===== src/rtl/eth_tx_framer.sv =====
// RMII transmit framer: preamble/SFD, prefetched payload, zero pad, CRC-32 FCS
// and inter-frame gap, one dibit per clock.
//
// state | meaning
// IDLE  | waiting for start
// PRE   | preamble bytes 0x55
// SFD   | start-frame delimiter 0xD5; first payload byte requested here
// DATA  | payload bytes taken from the hold register
// PAD   | zero bytes up to MIN_PAYLOAD
// FCS   | inverted CRC, low byte first
// IFG   | txen low for the inter-frame gap; done on its last cycle
module eth_tx_framer #(
    parameter int PREAMBLE_BYTES = 7,
    parameter int MIN_PAYLOAD    = 46,
    parameter int IFG_BYTES      = 12,
    parameter int LEN_WIDTH      = 11
) (
    input  logic                 clk,
    input  logic                 rstn,
    input  logic                 start,
    input  logic [LEN_WIDTH-1:0] len,
    output logic                 readclk,
    input  logic                 inclk,
    input  logic [7:0]           in,
    output logic                 txen,
    output logic [1:0]           txd,
    output logic                 busy,
    output logic                 done,
    output logic                 err
);

    typedef enum logic [2:0] {IDLE, PRE, SFD, DATA, PAD, FCS, IFG} state_t;

    localparam logic [31:0]          CRC_POLY = 32'hEDB88320;
    localparam logic [LEN_WIDTH-1:0] PRE_LAST = LEN_WIDTH'(PREAMBLE_BYTES - 1);
    localparam logic [LEN_WIDTH-1:0] MIN_L    = LEN_WIDTH'(MIN_PAYLOAD);
    localparam logic [LEN_WIDTH-1:0] IFG_LAST = LEN_WIDTH'(IFG_BYTES * 4 - 1);
    // Underflow enters IFG one cycle early: the err cycle sits ahead of a full gap.
    localparam logic [LEN_WIDTH-1:0] IFG_ERR  = LEN_WIDTH'(IFG_BYTES * 4);

    state_t               state, state_n;
    logic [1:0]           cnt, cnt_n;
    logic [LEN_WIDTH-1:0] tmr, tmr_n;
    logic [LEN_WIDTH-1:0] len_q, len_q_n;
    logic [7:0]           cur, cur_n;
    logic [7:0]           hold, hold_n;
    logic                 hold_vld, hold_vld_n;
    logic                 req, req_n;
    logic [31:0]          crc, crc_n, crc_inv;
    logic                 txen_n, readclk_n, busy_n, done_n, err_n;
    logic [1:0]           txd_n;
    logic                 accept, avail, load_data, end_data;
    logic [7:0]           byte_in;
    logic [1:0]           fcs_idx;

    function automatic logic [31:0] crc_dibit(input logic [31:0] c, input logic [1:0] d);
        logic [31:0] r;
        r = c;
        for (int i = 0; i < 2; i++) begin
            r = (r[0] ^ d[i]) ? ((r >> 1) ^ CRC_POLY) : (r >> 1);
        end
        return r;
    endfunction

    always_comb begin
        accept     = inclk & req;
        avail      = hold_vld | accept;
        byte_in    = hold_vld ? hold : in;
        crc_inv    = ~crc;
        state_n    = state;
        cnt_n      = cnt + 2'd1;
        tmr_n      = tmr;
        len_q_n    = len_q;
        cur_n      = cur;
        hold_n     = accept ? in : hold;
        hold_vld_n = hold_vld | accept;
        req_n      = req & ~accept;
        crc_n      = crc;
        readclk_n  = 1'b0;
        err_n      = 1'b0;
        load_data  = 1'b0;
        end_data   = 1'b0;
        fcs_idx    = 2'd0;

        case (state)
            IDLE: begin
                cnt_n = 2'd0;
                if (start) begin
                    state_n    = PRE;
                    tmr_n      = PRE_LAST;
                    len_q_n    = len;
                    cur_n      = 8'h55;
                    crc_n      = '1;
                    hold_vld_n = 1'b0;
                    req_n      = 1'b0;
                end
            end
            PRE: begin
                if (cnt == 2'd3) begin
                    if (tmr == '0) begin
                        state_n   = SFD;
                        cur_n     = 8'hD5;
                        readclk_n = (len_q != '0);
                    end else begin
                        tmr_n = tmr - 1'b1;
                    end
                end
            end
            SFD: begin
                if (cnt == 2'd3) begin
                    if (len_q != '0) begin
                        load_data = 1'b1;
                        tmr_n     = len_q - 1'b1;
                    end else begin
                        end_data = 1'b1;
                    end
                end
            end
            DATA: begin
                if (cnt == 2'd3) begin
                    if (tmr != '0) begin
                        load_data = 1'b1;
                        tmr_n     = tmr - 1'b1;
                    end else begin
                        end_data = 1'b1;
                    end
                end
            end
            PAD: begin
                if (cnt == 2'd3) begin
                    if (tmr == '0) begin
                        state_n = FCS;
                        tmr_n   = LEN_WIDTH'(3);
                    end else begin
                        tmr_n = tmr - 1'b1;
                    end
                end
            end
            FCS: begin
                if (cnt == 2'd3) begin
                    if (tmr == '0) begin
                        state_n = IFG;
                        tmr_n   = IFG_LAST;
                    end else begin
                        tmr_n = tmr - 1'b1;
                    end
                end
            end
            IFG: begin
                cnt_n = 2'd0;
                if (tmr == '0) begin
                    state_n = IDLE;
                end else begin
                    tmr_n = tmr - 1'b1;
                end
            end
            default: state_n = IDLE;
        endcase

        if (end_data) begin
            if (len_q < MIN_L) begin
                state_n = PAD;
                tmr_n   = MIN_L - len_q - 1'b1;
                cur_n   = 8'h00;
            end else begin
                state_n = FCS;
                tmr_n   = LEN_WIDTH'(3);
            end
        end

        // A byte arriving on the very edge it is needed is still usable.
        if (load_data) begin
            hold_vld_n = 1'b0;
            if (avail) begin
                state_n   = DATA;
                cur_n     = byte_in;
                readclk_n = (tmr_n != '0);
            end else begin
                state_n = IFG;
                tmr_n   = IFG_ERR;
                err_n   = 1'b1;
                req_n   = 1'b0;
            end
        end

        if (state_n == FCS) begin
            fcs_idx = 2'd3 - tmr_n[1:0];
            cur_n   = crc_inv[{fcs_idx, 3'b000} +: 8];
        end

        req_n  = req_n | readclk_n;
        txen_n = state_n inside {PRE, SFD, DATA, PAD, FCS};
        txd_n  = txen_n ? cur_n[{cnt_n, 1'b0} +: 2] : 2'b00;
        busy_n = (state_n != IDLE);
        done_n = (state_n == IFG) && (tmr_n == '0);
        if (state_n inside {DATA, PAD}) begin
            crc_n = crc_dibit(crc, txd_n);
        end
    end

    always_ff @(posedge clk or negedge rstn) begin
        if (!rstn) begin
            state    <= IDLE;
            cnt      <= '0;
            tmr      <= '0;
            len_q    <= '0;
            cur      <= '0;
            hold     <= '0;
            hold_vld <= 1'b0;
            req      <= 1'b0;
            crc      <= '1;
            txen     <= 1'b0;
            txd      <= 2'b00;
            readclk  <= 1'b0;
            busy     <= 1'b0;
            done     <= 1'b0;
            err      <= 1'b0;
        end else begin
            state    <= state_n;
            cnt      <= cnt_n;
            tmr      <= tmr_n;
            len_q    <= len_q_n;
            cur      <= cur_n;
            hold     <= hold_n;
            hold_vld <= hold_vld_n;
            req      <= req_n;
            crc      <= crc_n;
            txen     <= txen_n;
            txd      <= txd_n;
            readclk  <= readclk_n;
            busy     <= busy_n;
            done     <= done_n;
            err      <= err_n;
        end
    end

endmodule

===== config.mk =====
export PLATFORM = ihp-sg13g2
export DESIGN_NAME = eth_tx_framer
export DESIGN_NICKNAME = d
export VERILOG_FILES = /design/src/rtl/eth_tx_framer.sv
export SDC_FILE = /design/constraint.sdc
export NUM_CORES = 1
export LEC_CHECK = 0
export BUFFER_PORTS_ARGS = -buffer_cell sg13g2_buf_2
export CORE_UTILIZATION = 25
export CTS_BUF_LIST = sg13g2_buf_4
export CTS_CLUSTER_SIZE = 7
export DETAILED_ROUTE_END_ITERATION = 10
export PLACE_DENSITY = 0.48
export SETUP_SLACK_MARGIN = 0.3
export SYNTH_ARGS = -nofsm -noshare
export SYNTH_HDL_FRONTEND = slang
export SYNTH_SLANG_ARGS = --single-unit

===== constraint.sdc =====
create_clock -name clk -period 4.1 [get_ports clk]
set_input_delay 0.205 -clock clk [delete_from_list [all_inputs] [get_ports clk]]
set_output_delay 0.205 -clock clk [all_outputs]
set_load 0.02 [all_outputs]

==> results.py, run 1 <==
metrics = {
    "status": {
        "status": "finished, violations left",
        "violations": "max-fanout violations",
    },
    "critical_path": {
        "path_cells": "nor4_2 > nand4_1 > a221oi_1 > or2_1 > o21ai_1 > inv_8 > buf_1 > mux2_1 > a22oi_1 > a221oi_1 > a221oi_1 > xor2_1 > xnor2_1 > o21ai_1",
        "crit_slowest_cell": "xor2_1",
        "critPathArrivalTime_ns": 3.65,
        "rrSetupSlack_ns": 0.62,
        "crit_start": "len_q[0]",
        "cp_slowest_stage_delay_ns": 0.54,
        "critPathCaptureType": "flip-flop",
        "crit_top_cell": "a221oi_1",
        "r2r.worst_path.cells": 14,
        "crit_required_ns": 4.27,
        "r2r-start": "len_q[0]",
        "path_max_fanout": 8,
        "reg2reg_to": "crc[18]",
        "start_kind": "flip-flop",
        "critical_path_class": "flip-flop to flip-flop",
    },
    "layout": {
        "drive_gt1_share_pct": 7.98,
        "layout_commonest_cell": "dfrbpq_1",
        "fin_cells": 727,
        "final_core_util_pct": 26.3,
        "mostFrequentLayoutCells": "84 x dfrbpq_1, 71 x o21ai_1, 59 x buf_1",
        "area_growth_pct": 4.01,
        "n_antenna_cell": 0,
        "nFillCells": 2813,
        "fin_nets": 740,
    },
    "clock_tree": {
        "cts_resized": 0,
        "htree_num_levels": 4,
        "tritoncts": "built",
        "cts.sinks": 84,
        "clk_path_buf_depth": 2,
        "clkSlewWorstSetupHoldPaths_ns": 0.05,
        "clk_latency_ns": 0.31,
        "cts_inserted_buffers": 17,
        "root_buffer": "buf_4",
    },
    "synth": {
        "synth_area_per_cell_sq_um": 15.3,
        "synth_cell_types": 37,
        "synth_fp_nets": 691,
        "yosysWarnings": 1,
        "yosysTopAreaCell": "dfrbpq_1",
        "syn_inst": 668,
        "synth.area.top_cells": "dfrbpq_1 40%, mux2_1 7.8%, o21ai_1 6.3%, xnor2_1 5.0%, a21oi_1 3.8%",
        "synth_area_sq_mm": 0.0102,
        "yosysTopAreaCellShare_pct": 40.2,
        "yosysSeqAreaShare_pct": 40.2,
        "synth_seq_cells": 84,
    },
    "sta": {
        "max-slew-margin-rel_pct": 76.1,
        "setup_violations": 0,
        "finalMaxSlewViolations": 0,
        "drv_fanout": 1,
        "finalSetupTns_ns": 0,
        "period_minus_slack_ns": 3.48,
        "fmax_mhz": 287,
        "rsz0062_at_grt": "false",
        "post-route-period-util_pct": 84.9,
        "worst_slew_pin_slew_ns": 0.599,
        "hold_viol": 0,
        "finClkSkew_ns": 0.0135,
    },
    "detailed_routing": {
        "drt-total-wl_um": 22500,
        "metal2_length_um": 11800,
        "antenna_left": 0,
        "via_per_inst": 6.72,
        "initialDrtViolationCount": 250,
        "first_pass_iters": 4,
        "avgRoutedWirePerCell_um": 30.9,
        "drc_errors": 0,
        "wl_metal3_um": 10200,
        "via_count": 4883,
        "metal4WireLength_um": 498,
    },
    "grt": {
        "antenna_found_initial": 0,
        "grt_util_all_layers_pct": 5.43,
        "grt_pass1_wl_um": 34600,
        "grt_max_degree": 17,
        "grt_pass1_vias": 5042,
        "grt_overflow_total": 0,
    },
    "power": {
        "combPwrFrac_pct": 1.6,
        "seq_power_share_pct": 72.9,
        "switching_share_pct": 15.4,
        "leakage_nw": 1890,
        "pwr-share-clk_pct": 25.4,
        "ir_drop_mv": 2.89,
        "powerDensity_mw_per_mm2": 137,
        "switchingPower_mw": 0.224,
        "intPower_mw": 1.23,
        "total_power_mw": 1.46,
    },
    "hold_path": {
        "hold_class": "input port to flip-flop",
        "holdPathStages": 3,
        "hold_end": "len_q[1]",
        "hp-start": "len[1]",
    },
    "placement": {
        "hpwl_um": 17600,
        "numPortBuffers": 29,
        "dp_cells": 694,
        "gp_congestion": 0.452,
    },
    "floorplanning": {
        "dieWidth_um": 237,
        "initial_core_util_pct": 25.3,
        "num_tap_cells": 0,
        "die_area_sq_mm": 0.0563,
        "die_h_um": 237,
        "num_rows": 53,
        "coreArea_sq_mm": 0.0404,
        "boundaryPins": 30,
    },
    "run": {
        "drv_cap": 0,
    },
}
-- routing by layer --
layer | up-vias | global-route usage (%) | share of wire, %
Metal1 | 2490 | - | -
Metal2 | 2325 | 13.0 | 52
Metal3 | 68 | 8.92 | 45
Metal4 | 0 | 0.147 | 2.2
Metal5 | - | 0 | 0
-- worst max-delay path: cells and delay by family (launching register included) --
family | cells | cell delay [ns]
AO/OA/AOI/OAI | 6 | 1.08
XOR/XNOR | 2 | 0.74
buffers and inverters | 2 | 0.22
multiplexers | 1 | 0.21
flip-flops | 1 | 0.24
AND/OR/NAND/NOR | 3 | 0.86
-- kinds of logic after synthesis --
family | count (synthesis) | synth area share, %
buffers and inverters | 93 | 7.93
xor gates and xnor gates | 51 | 7.24
AOI/OAI and AO/OA | 145 | 14.0
muxes | 46 | 8.55
DFF | 84 | 40.2
and+or+nand+nor | 249 | 22.0
-- registers in the layout, indices dropped and copies added, names as in the netlist --
| register | count |
|---|---|
| done | 1 |
| cnt | 2 |
| cur | 8 |
| req | 1 |
| crc | 32 |
| err | 1 |
| state | 3 |
| len_q | 11 |
| txen | 1 |
| txd | 2 |
| readclk | 1 |
| hold | 8 |
| hold_vld | 1 |
| tmr | 11 |
| busy | 1 |
-- per-stage QoR --
step / setup WS [ns] / hold slack [ns] / instance area, sq um
after floorplan: 1.53 / 0.263 / 10200
after global placement: 0.590 / 0.272 / 10300
after detailed placement: 0.527 / 0.278 / 10300
after CTS: 0.498 / 0.0419 / 10600
after global routing: 0.309 / 0.0190 / 10600
final: 0.618 / 0.0636 / 10600
-- worst max path at each step --
stage                     cells past startpoint       to
final                                        14  crc[18]
after CTS                                    15   crc[5]
after global placement                       16  crc[21]
after global routing                         14   crc[4]
after detailed placement                     15  crc[15]
after floorplan                              18  crc[21]
-- cells in the mapped netlist (all sizes together) --
cell type,count
mux2,44
a21oi,45
nand2b,14
nand4,11
nand3,33
nand2,50
nor2,43
xnor2,35
or4,3
xor2,16
nor4,17
and4,4
and3,1
nand3b,2
and2,19
buf,60
a221oi,14
nor3,24
mux4,2
or2,10
dfrbpq,84
o21ai,71
inv,33
a21o,3
nor2b,16
or3,2
a22oi,12
-- power by group through the flow --
| stage | registers (mW) | logic (mW) | clock network [mW] |
|---|---|---|---|
| 6_report | 1.06 | 0.0239 | 0.370 |
| 5_1_grt | 1.06 | 0.0269 | 0.411 |
| 4_1_cts | 1.06 | 0.0248 | 0.380 |
| 3_5_place_dp | 1.08 | 0.0247 | 0 |
| 3_3_place_gp | 1.08 | 0.0248 | 0 |
| 2_1_floorplan | 1.08 | 0.00197 | 0 |
-- layout make-up --
cell class,count,area [sq um],share of cell area [%]
Sequential cell,84,4120,38.7
Timing Repair Buffer,90,715,6.72
Multi-Input combinational cell,491,5300,49.8
Clock inverter,12,65.3,0.614
Inverter,33,194,1.83
Clock buffer,17,247,2.32
-- timing repair --
item,in CTS,in global routing
setup buffers,0,4
endpoints found under the hold margin,0,0
endpoints found under the setup margin,0,9
hold buffers,0,0
No activity file was read; power rests on OpenSTA's default activity.
==> run 2: changes to the inputs <==
- clock period: 4.1 -> 3.4 ns (I/O delays scaled with it)
==> run 2 against run 1 <==
  * The run still ends with max-fanout violations unresolved
  * Clock-buffer cell count is the same
  * Via count up 0.10%
  * Die area stayed put
  * Setup slack lost 0.15 ns
  * Combinational power up 23%
  * Design area up 1.6%
  * Largest power group unchanged
==> results.py, run 2 (synthesis gave the netlist of run 1 again) <==
metrics = {
    "critical_path": {
        "path_max_fanout": 8,
        "critPathCaptureType": "flip-flop",
        "critPathArrivalTime_ns": 3.11,
        "critical_path_class": "flip-flop to flip-flop",
        "crit_required_ns": 3.58,
        "start_kind": "flip-flop",
    },
    "run": {
        "drv_cap": 0,
    },
    "placement": {
        "gp_congestion": 0.439,
        "hpwl_um": 17500,
        "dp_cells": 701,
        "place_ws_ns": 0.400,
        "numPortBuffers": 29,
    },
    "layout": {
        "final_core_util_pct": 26.8,
        "multiInputGateArea_sq_mm": 0.00533,
        "n_antenna_cell": 0,
        "drive_gt1_share_pct": 8.99,
        "area_growth_pct": 5.66,
        "regArea_sq_mm": 0.00412,
        "largest_register_ffs": 32,
        "mostFrequentLayoutCells": "84 x dfrbpq_1, 71 x o21ai_1, 71 x buf_1",
        "fin_nets": 758,
        "nFillCells": 2825,
        "largestRegisters": "crc x32, len_q x11, tmr x11",
        "layout_commonest_cell": "dfrbpq_1",
        "regMostFlops": "crc",
        "fin_cells": 745,
    },
    "clock_tree": {
        "tritoncts": "built",
        "root_buffer": "buf_4",
        "htree_num_levels": 4,
        "clk_latency_ns": 0.30,
        "clk_path_buf_depth": 2,
        "cts_inserted_buffers": 17,
        "cts.sinks": 84,
        "clkSlewWorstSetupHoldPaths_ns": 0.05,
    },
    "grt": {
        "grt_overflow_total": 0,
        "grt_use_metal4_pct": 0,
        "grt_use_metal2_pct": 12.9,
        "grt_pass1_vias": 5051,
        "grt_util_all_layers_pct": 5.35,
        "antenna_found_initial": 0,
        "grt.metal3_usage_pct": 8.91,
        "grt_max_degree": 17,
        "grt_pass1_wl_um": 34300,
        "grt.busiest_layer": "Metal2",
    },
    "sta": {
        "hold_viol": 0,
        "whs_ns": 0.0595,
        "max-slew-margin-rel_pct": 81.7,
        "fmax_mhz": 342,
        "finalSetupTns_ns": 0,
        "setup_violations": 0,
        "fin_ws_ns": 0.472,
        "post-route-period-util_pct": 86.1,
        "period_minus_slack_ns": 2.93,
        "drv_fanout": 1,
        "rsz0062_at_grt": "false",
        "finClkSkew_ns": 0.00877,
        "worst_slew_pin_slew_ns": 0.459,
        "finalMaxSlewViolations": 0,
    },
    "floorplanning": {
        "num_tap_cells": 0,
        "initial_core_util_pct": 25.3,
        "coreArea_sq_mm": 0.0404,
        "dieWidth_um": 237,
        "num_rows": 53,
        "boundaryPins": 30,
        "die_h_um": 237,
        "die_area_sq_mm": 0.0563,
    },
    "power": {
        "leakage_nw": 1880,
        "powerDensity_mw_per_mm2": 162,
        "ir_drop_mv": 2.14,
    },
    "detailed_routing": {
        "via_per_inst": 6.56,
        "via_count": 4888,
        "first_pass_iters": 4,
        "drt-total-wl_um": 22200,
        "antenna_left": 0,
        "avgRoutedWirePerCell_um": 29.8,
        "drc_errors": 0,
        "initialDrtViolationCount": 287,
    },
    "hold_path": {
        "hold_class": "input port to flip-flop",
    },
    "status": {
        "status": "finished, violations left",
        "violations": "max-fanout violations",
    },
}
-- run 2: layout make-up --
class	count	share of cell area (%)
clock inverters	12	0.604
multi-input cells	491	49.3
inverters	33	1.80
repair buffers	108	7.94
clock buffers	17	2.28
flip-flops and latches	84	38.1
-- run 2: metrics by stage --
stage	instance area, sq um	power (mW)
2_1_floorplan	10200	1.30
4_1_cts	10700	1.76
3_5_place_dp	10300	1.33
6_report	10800	1.75
5_1_grt	10800	1.80
3_3_place_gp	10300	1.33
-- run 2: power breakdown --
group | internal (mW) | switching, mW
clock | 0.193 | 0.238
sequential | 1.28 | 0
combinational | 0.0109 | 0.0185
-- run 2: worst paths after layout --
kind                            startpoint  slack, ns  endpoint  cells after the start
worst max-delay path                tmr[1]       0.47    crc[8]                     13
min in group asynchronous             rstn       0.08  len_q[9]                      1
max in group asynchronous             rstn       2.33  hold_vld                      5
worst min register to register     hold[6]       0.29   hold[6]                      2
worst max register to register      tmr[1]       0.47    crc[8]                     13
worst min-delay path                len[2]       0.06  len_q[2]                      2
-- run 2: repair_timing --
action / CTS / global route
resized for setup: 0 / 4
hold endpoints to repair: 0 / 1
hold buffers: 0 / 1
setup endpoints to repair: 0 / 19
setup buffers: 0 / 14
-- run 2: per-layer routing --
layer,vias to the layer above,wire length [um]
Metal1,2525,-
Metal2,2274,11600
Metal3,89,10100
Metal4,0,522
Metal5,-,0
-- run 2: critical path: stages, from the launching register on --
cell,delay [ns]
dfrbpq_1,0.25
or4_1,0.36
nor2_1,0.16
a221oi_1,0.14
or3_1,0.23
o21ai_1,0.28
mux2_1,0.24
mux4_1,0.20
o21ai_1,0.09
nand4_1,0.24
buf_1,0.23
xnor2_1,0.15
xnor2_1,0.11
mux2_1,0.12
==> run 3: changes to the inputs <==
- PLACE_DENSITY: 0.48 -> default
- PLACE_DENSITY_LB_ADDON: default -> 0.2
==> run 3 against run 2 <==
  * The run still ends with max-fanout violations unresolved
  * Non-clock buffer count is 2 higher
  * Utilization is 0.19 points higher
  * Sequential power hardly changed
  * First-iteration DRC count is 10% higher
==> results.py, run 3 (synthesis gave the netlist of run 1 again) <==
metrics = {
    "critical_path": {
        "critPathArrivalTime_ns": 3.06,
        "start_kind": "flip-flop",
        "path_max_fanout": 7,
        "critPathCaptureType": "flip-flop",
        "crit_slowest_cell": "or4_1",
        "path_cells": "or4_1 > or4_1 > a21oi_2 > buf_1 > nand2_1 > o21ai_1 > buf_8 > mux2_1 > a221oi_1 > buf_2 > nand4_1 > nand4_1 > buf_2 > xnor2_1 > xnor2_1 > mux2_1",
        "critical_path_class": "flip-flop to flip-flop",
        "crit_required_ns": 3.59,
        "cp_slowest_stage_delay_ns": 0.31,
    },
    "grt": {
        "antenna_found_initial": 0,
        "grt_overflow_total": 0,
        "grt_max_degree": 17,
        "grt_pass1_wl_um": 35400,
        "grt_pass1_vias": 5067,
        "grt_util_all_layers_pct": 5.58,
    },
    "layout": {
        "layout_commonest_cell": "dfrbpq_1",
        "area_growth_pct": 6.40,
        "fin_cells": 747,
        "largestRegisters": "crc x32, len_q x11, tmr x11",
        "final_core_util_pct": 26.9,
        "regArea_sq_mm": 0.00412,
        "fin_area_sq_mm": 0.0109,
        "largest_register_ffs": 32,
        "nFillCells": 2794,
        "drive_gt1_share_pct": 9.91,
        "n_antenna_cell": 0,
        "regMostFlops": "crc",
        "mostFrequentLayoutCells": "84 x dfrbpq_1, 71 x o21ai_1, 66 x buf_1",
        "multiInputGateArea_sq_mm": 0.00533,
        "fin_nets": 760,
    },
    "clock_tree": {
        "cts.sinks": 84,
        "htree_num_levels": 4,
        "clkSlewWorstSetupHoldPaths_ns": 0.05,
        "cts_inserted_buffers": 17,
        "clk_path_buf_depth": 2,
        "root_buffer": "buf_4",
        "clk_latency_ns": 0.31,
        "tritoncts": "built",
    },
    "sta": {
        "period_minus_slack_ns": 2.87,
        "whs_ns": 0.0539,
        "rsz0062_at_grt": "false",
        "worst_slew_pin_slew_ns": 0.390,
        "finalSetupTns_ns": 0,
        "finClkSkew_ns": 0.0135,
        "fmax_mhz": 348,
        "max-slew-margin-rel_pct": 84.5,
        "drv_fanout": 1,
        "finalMaxSlewViolations": 0,
        "post-route-period-util_pct": 84.4,
        "fin_ws_ns": 0.530,
        "hold_viol": 0,
        "setup_violations": 0,
    },
    "floorplanning": {
        "num_tap_cells": 0,
        "dieWidth_um": 237,
        "boundaryPins": 30,
        "die_area_sq_mm": 0.0563,
        "num_rows": 53,
        "coreArea_sq_mm": 0.0404,
        "die_h_um": 237,
        "initial_core_util_pct": 25.3,
    },
    "detailed_routing": {
        "avgRoutedWirePerCell_um": 30.9,
        "drt-total-wl_um": 23100,
        "via_per_inst": 6.69,
        "metal2_length_um": 12100,
        "metal4WireLength_um": 648,
        "via_count": 4995,
        "wl_metal3_um": 10300,
        "first_pass_iters": 4,
        "drc_errors": 0,
        "antenna_left": 0,
        "initialDrtViolationCount": 317,
    },
    "power": {
        "leakage_nw": 1870,
        "powerDensity_mw_per_mm2": 162,
        "ir_drop_mv": 3.33,
        "total_power_mw": 1.76,
    },
    "placement": {
        "gp_congestion": 0.458,
        "dp_cells": 699,
        "numPortBuffers": 29,
        "dpl-instance-area_sq_mm": 0.0103,
        "place_ws_ns": 0.230,
        "hpwl_um": 18300,
    },
    "status": {
        "status": "finished, violations left",
        "violations": "max-fanout violations",
    },
    "hold_path": {
        "hold_class": "input port to flip-flop",
    },
    "run": {
        "drv_cap": 0,
    },
}
## run 3: cell count changes in the layout (fill, tap and decap cells not counted), sizes merged
cell	change
dlygate4sd3	+2
## run 3: final timing paths
| kind | startpoint | end | slack [ns] | cells past startpoint |
|---|---|---|---|---|
| worst max-delay path | tmr[8] | crc[19] | 0.53 | 16 |
| worst min-delay path | len[6] | len_q[6] | 0.05 | 2 |
| worst max register to register | tmr[8] | crc[19] | 0.53 | 16 |
| worst min register to register | crc[14] | crc[14] | 0.29 | 2 |
| max in group asynchronous | rstn | err | 2.53 | 4 |
| min in group asynchronous | rstn | tmr[2] | 0.17 | 1 |
## run 3: what timing repair did
item,CTS,global route
setup buffers,2,14
pin swaps,2,9
endpoints found under the hold margin,0,3
gates resized for setup,1,6
setup endpoints to repair,9,21
hold buffers,0,3
## run 3: layout make-up
cell class / count / area share, %
multi-input cells: 491 / 49.0
clock inverters: 12 / 0.600
inverters: 33 / 1.78
clock buffers: 17 / 2.27
flip-flops and latches: 84 / 37.8
repair buffers: 110 / 8.54
## run 3: layer usage
layer | vias up | part of all wire (%) | global-route usage, %
Metal5 | - | 0 | 0
Metal4 | 0 | 2.8 | 0.0850
Metal3 | 112 | 45 | 8.94
Metal2 | 2341 | 53 | 13.8
Metal1 | 2542 | - | -
## run 3: where the power goes
group	total (mW)	switching (mW)	internal (mW)
logic	0.0310	0.0192	0.0117
registers	1.28	0	1.28
clock network	0.444	0.249	0.193
total	1.76	0.268	1.49
## run 3: worst max-delay path, delay by kind of cell (launching register included)
family | cells | cell delay [ns]
buffers and inverters | 4 | 0.60
DFF | 1 | 0.24
and+or+nand+nor | 5 | 1.02
xor gates and xnor gates | 2 | 0.24
muxes | 2 | 0.28
AOI/OAI and AO/OA | 3 | 0.37
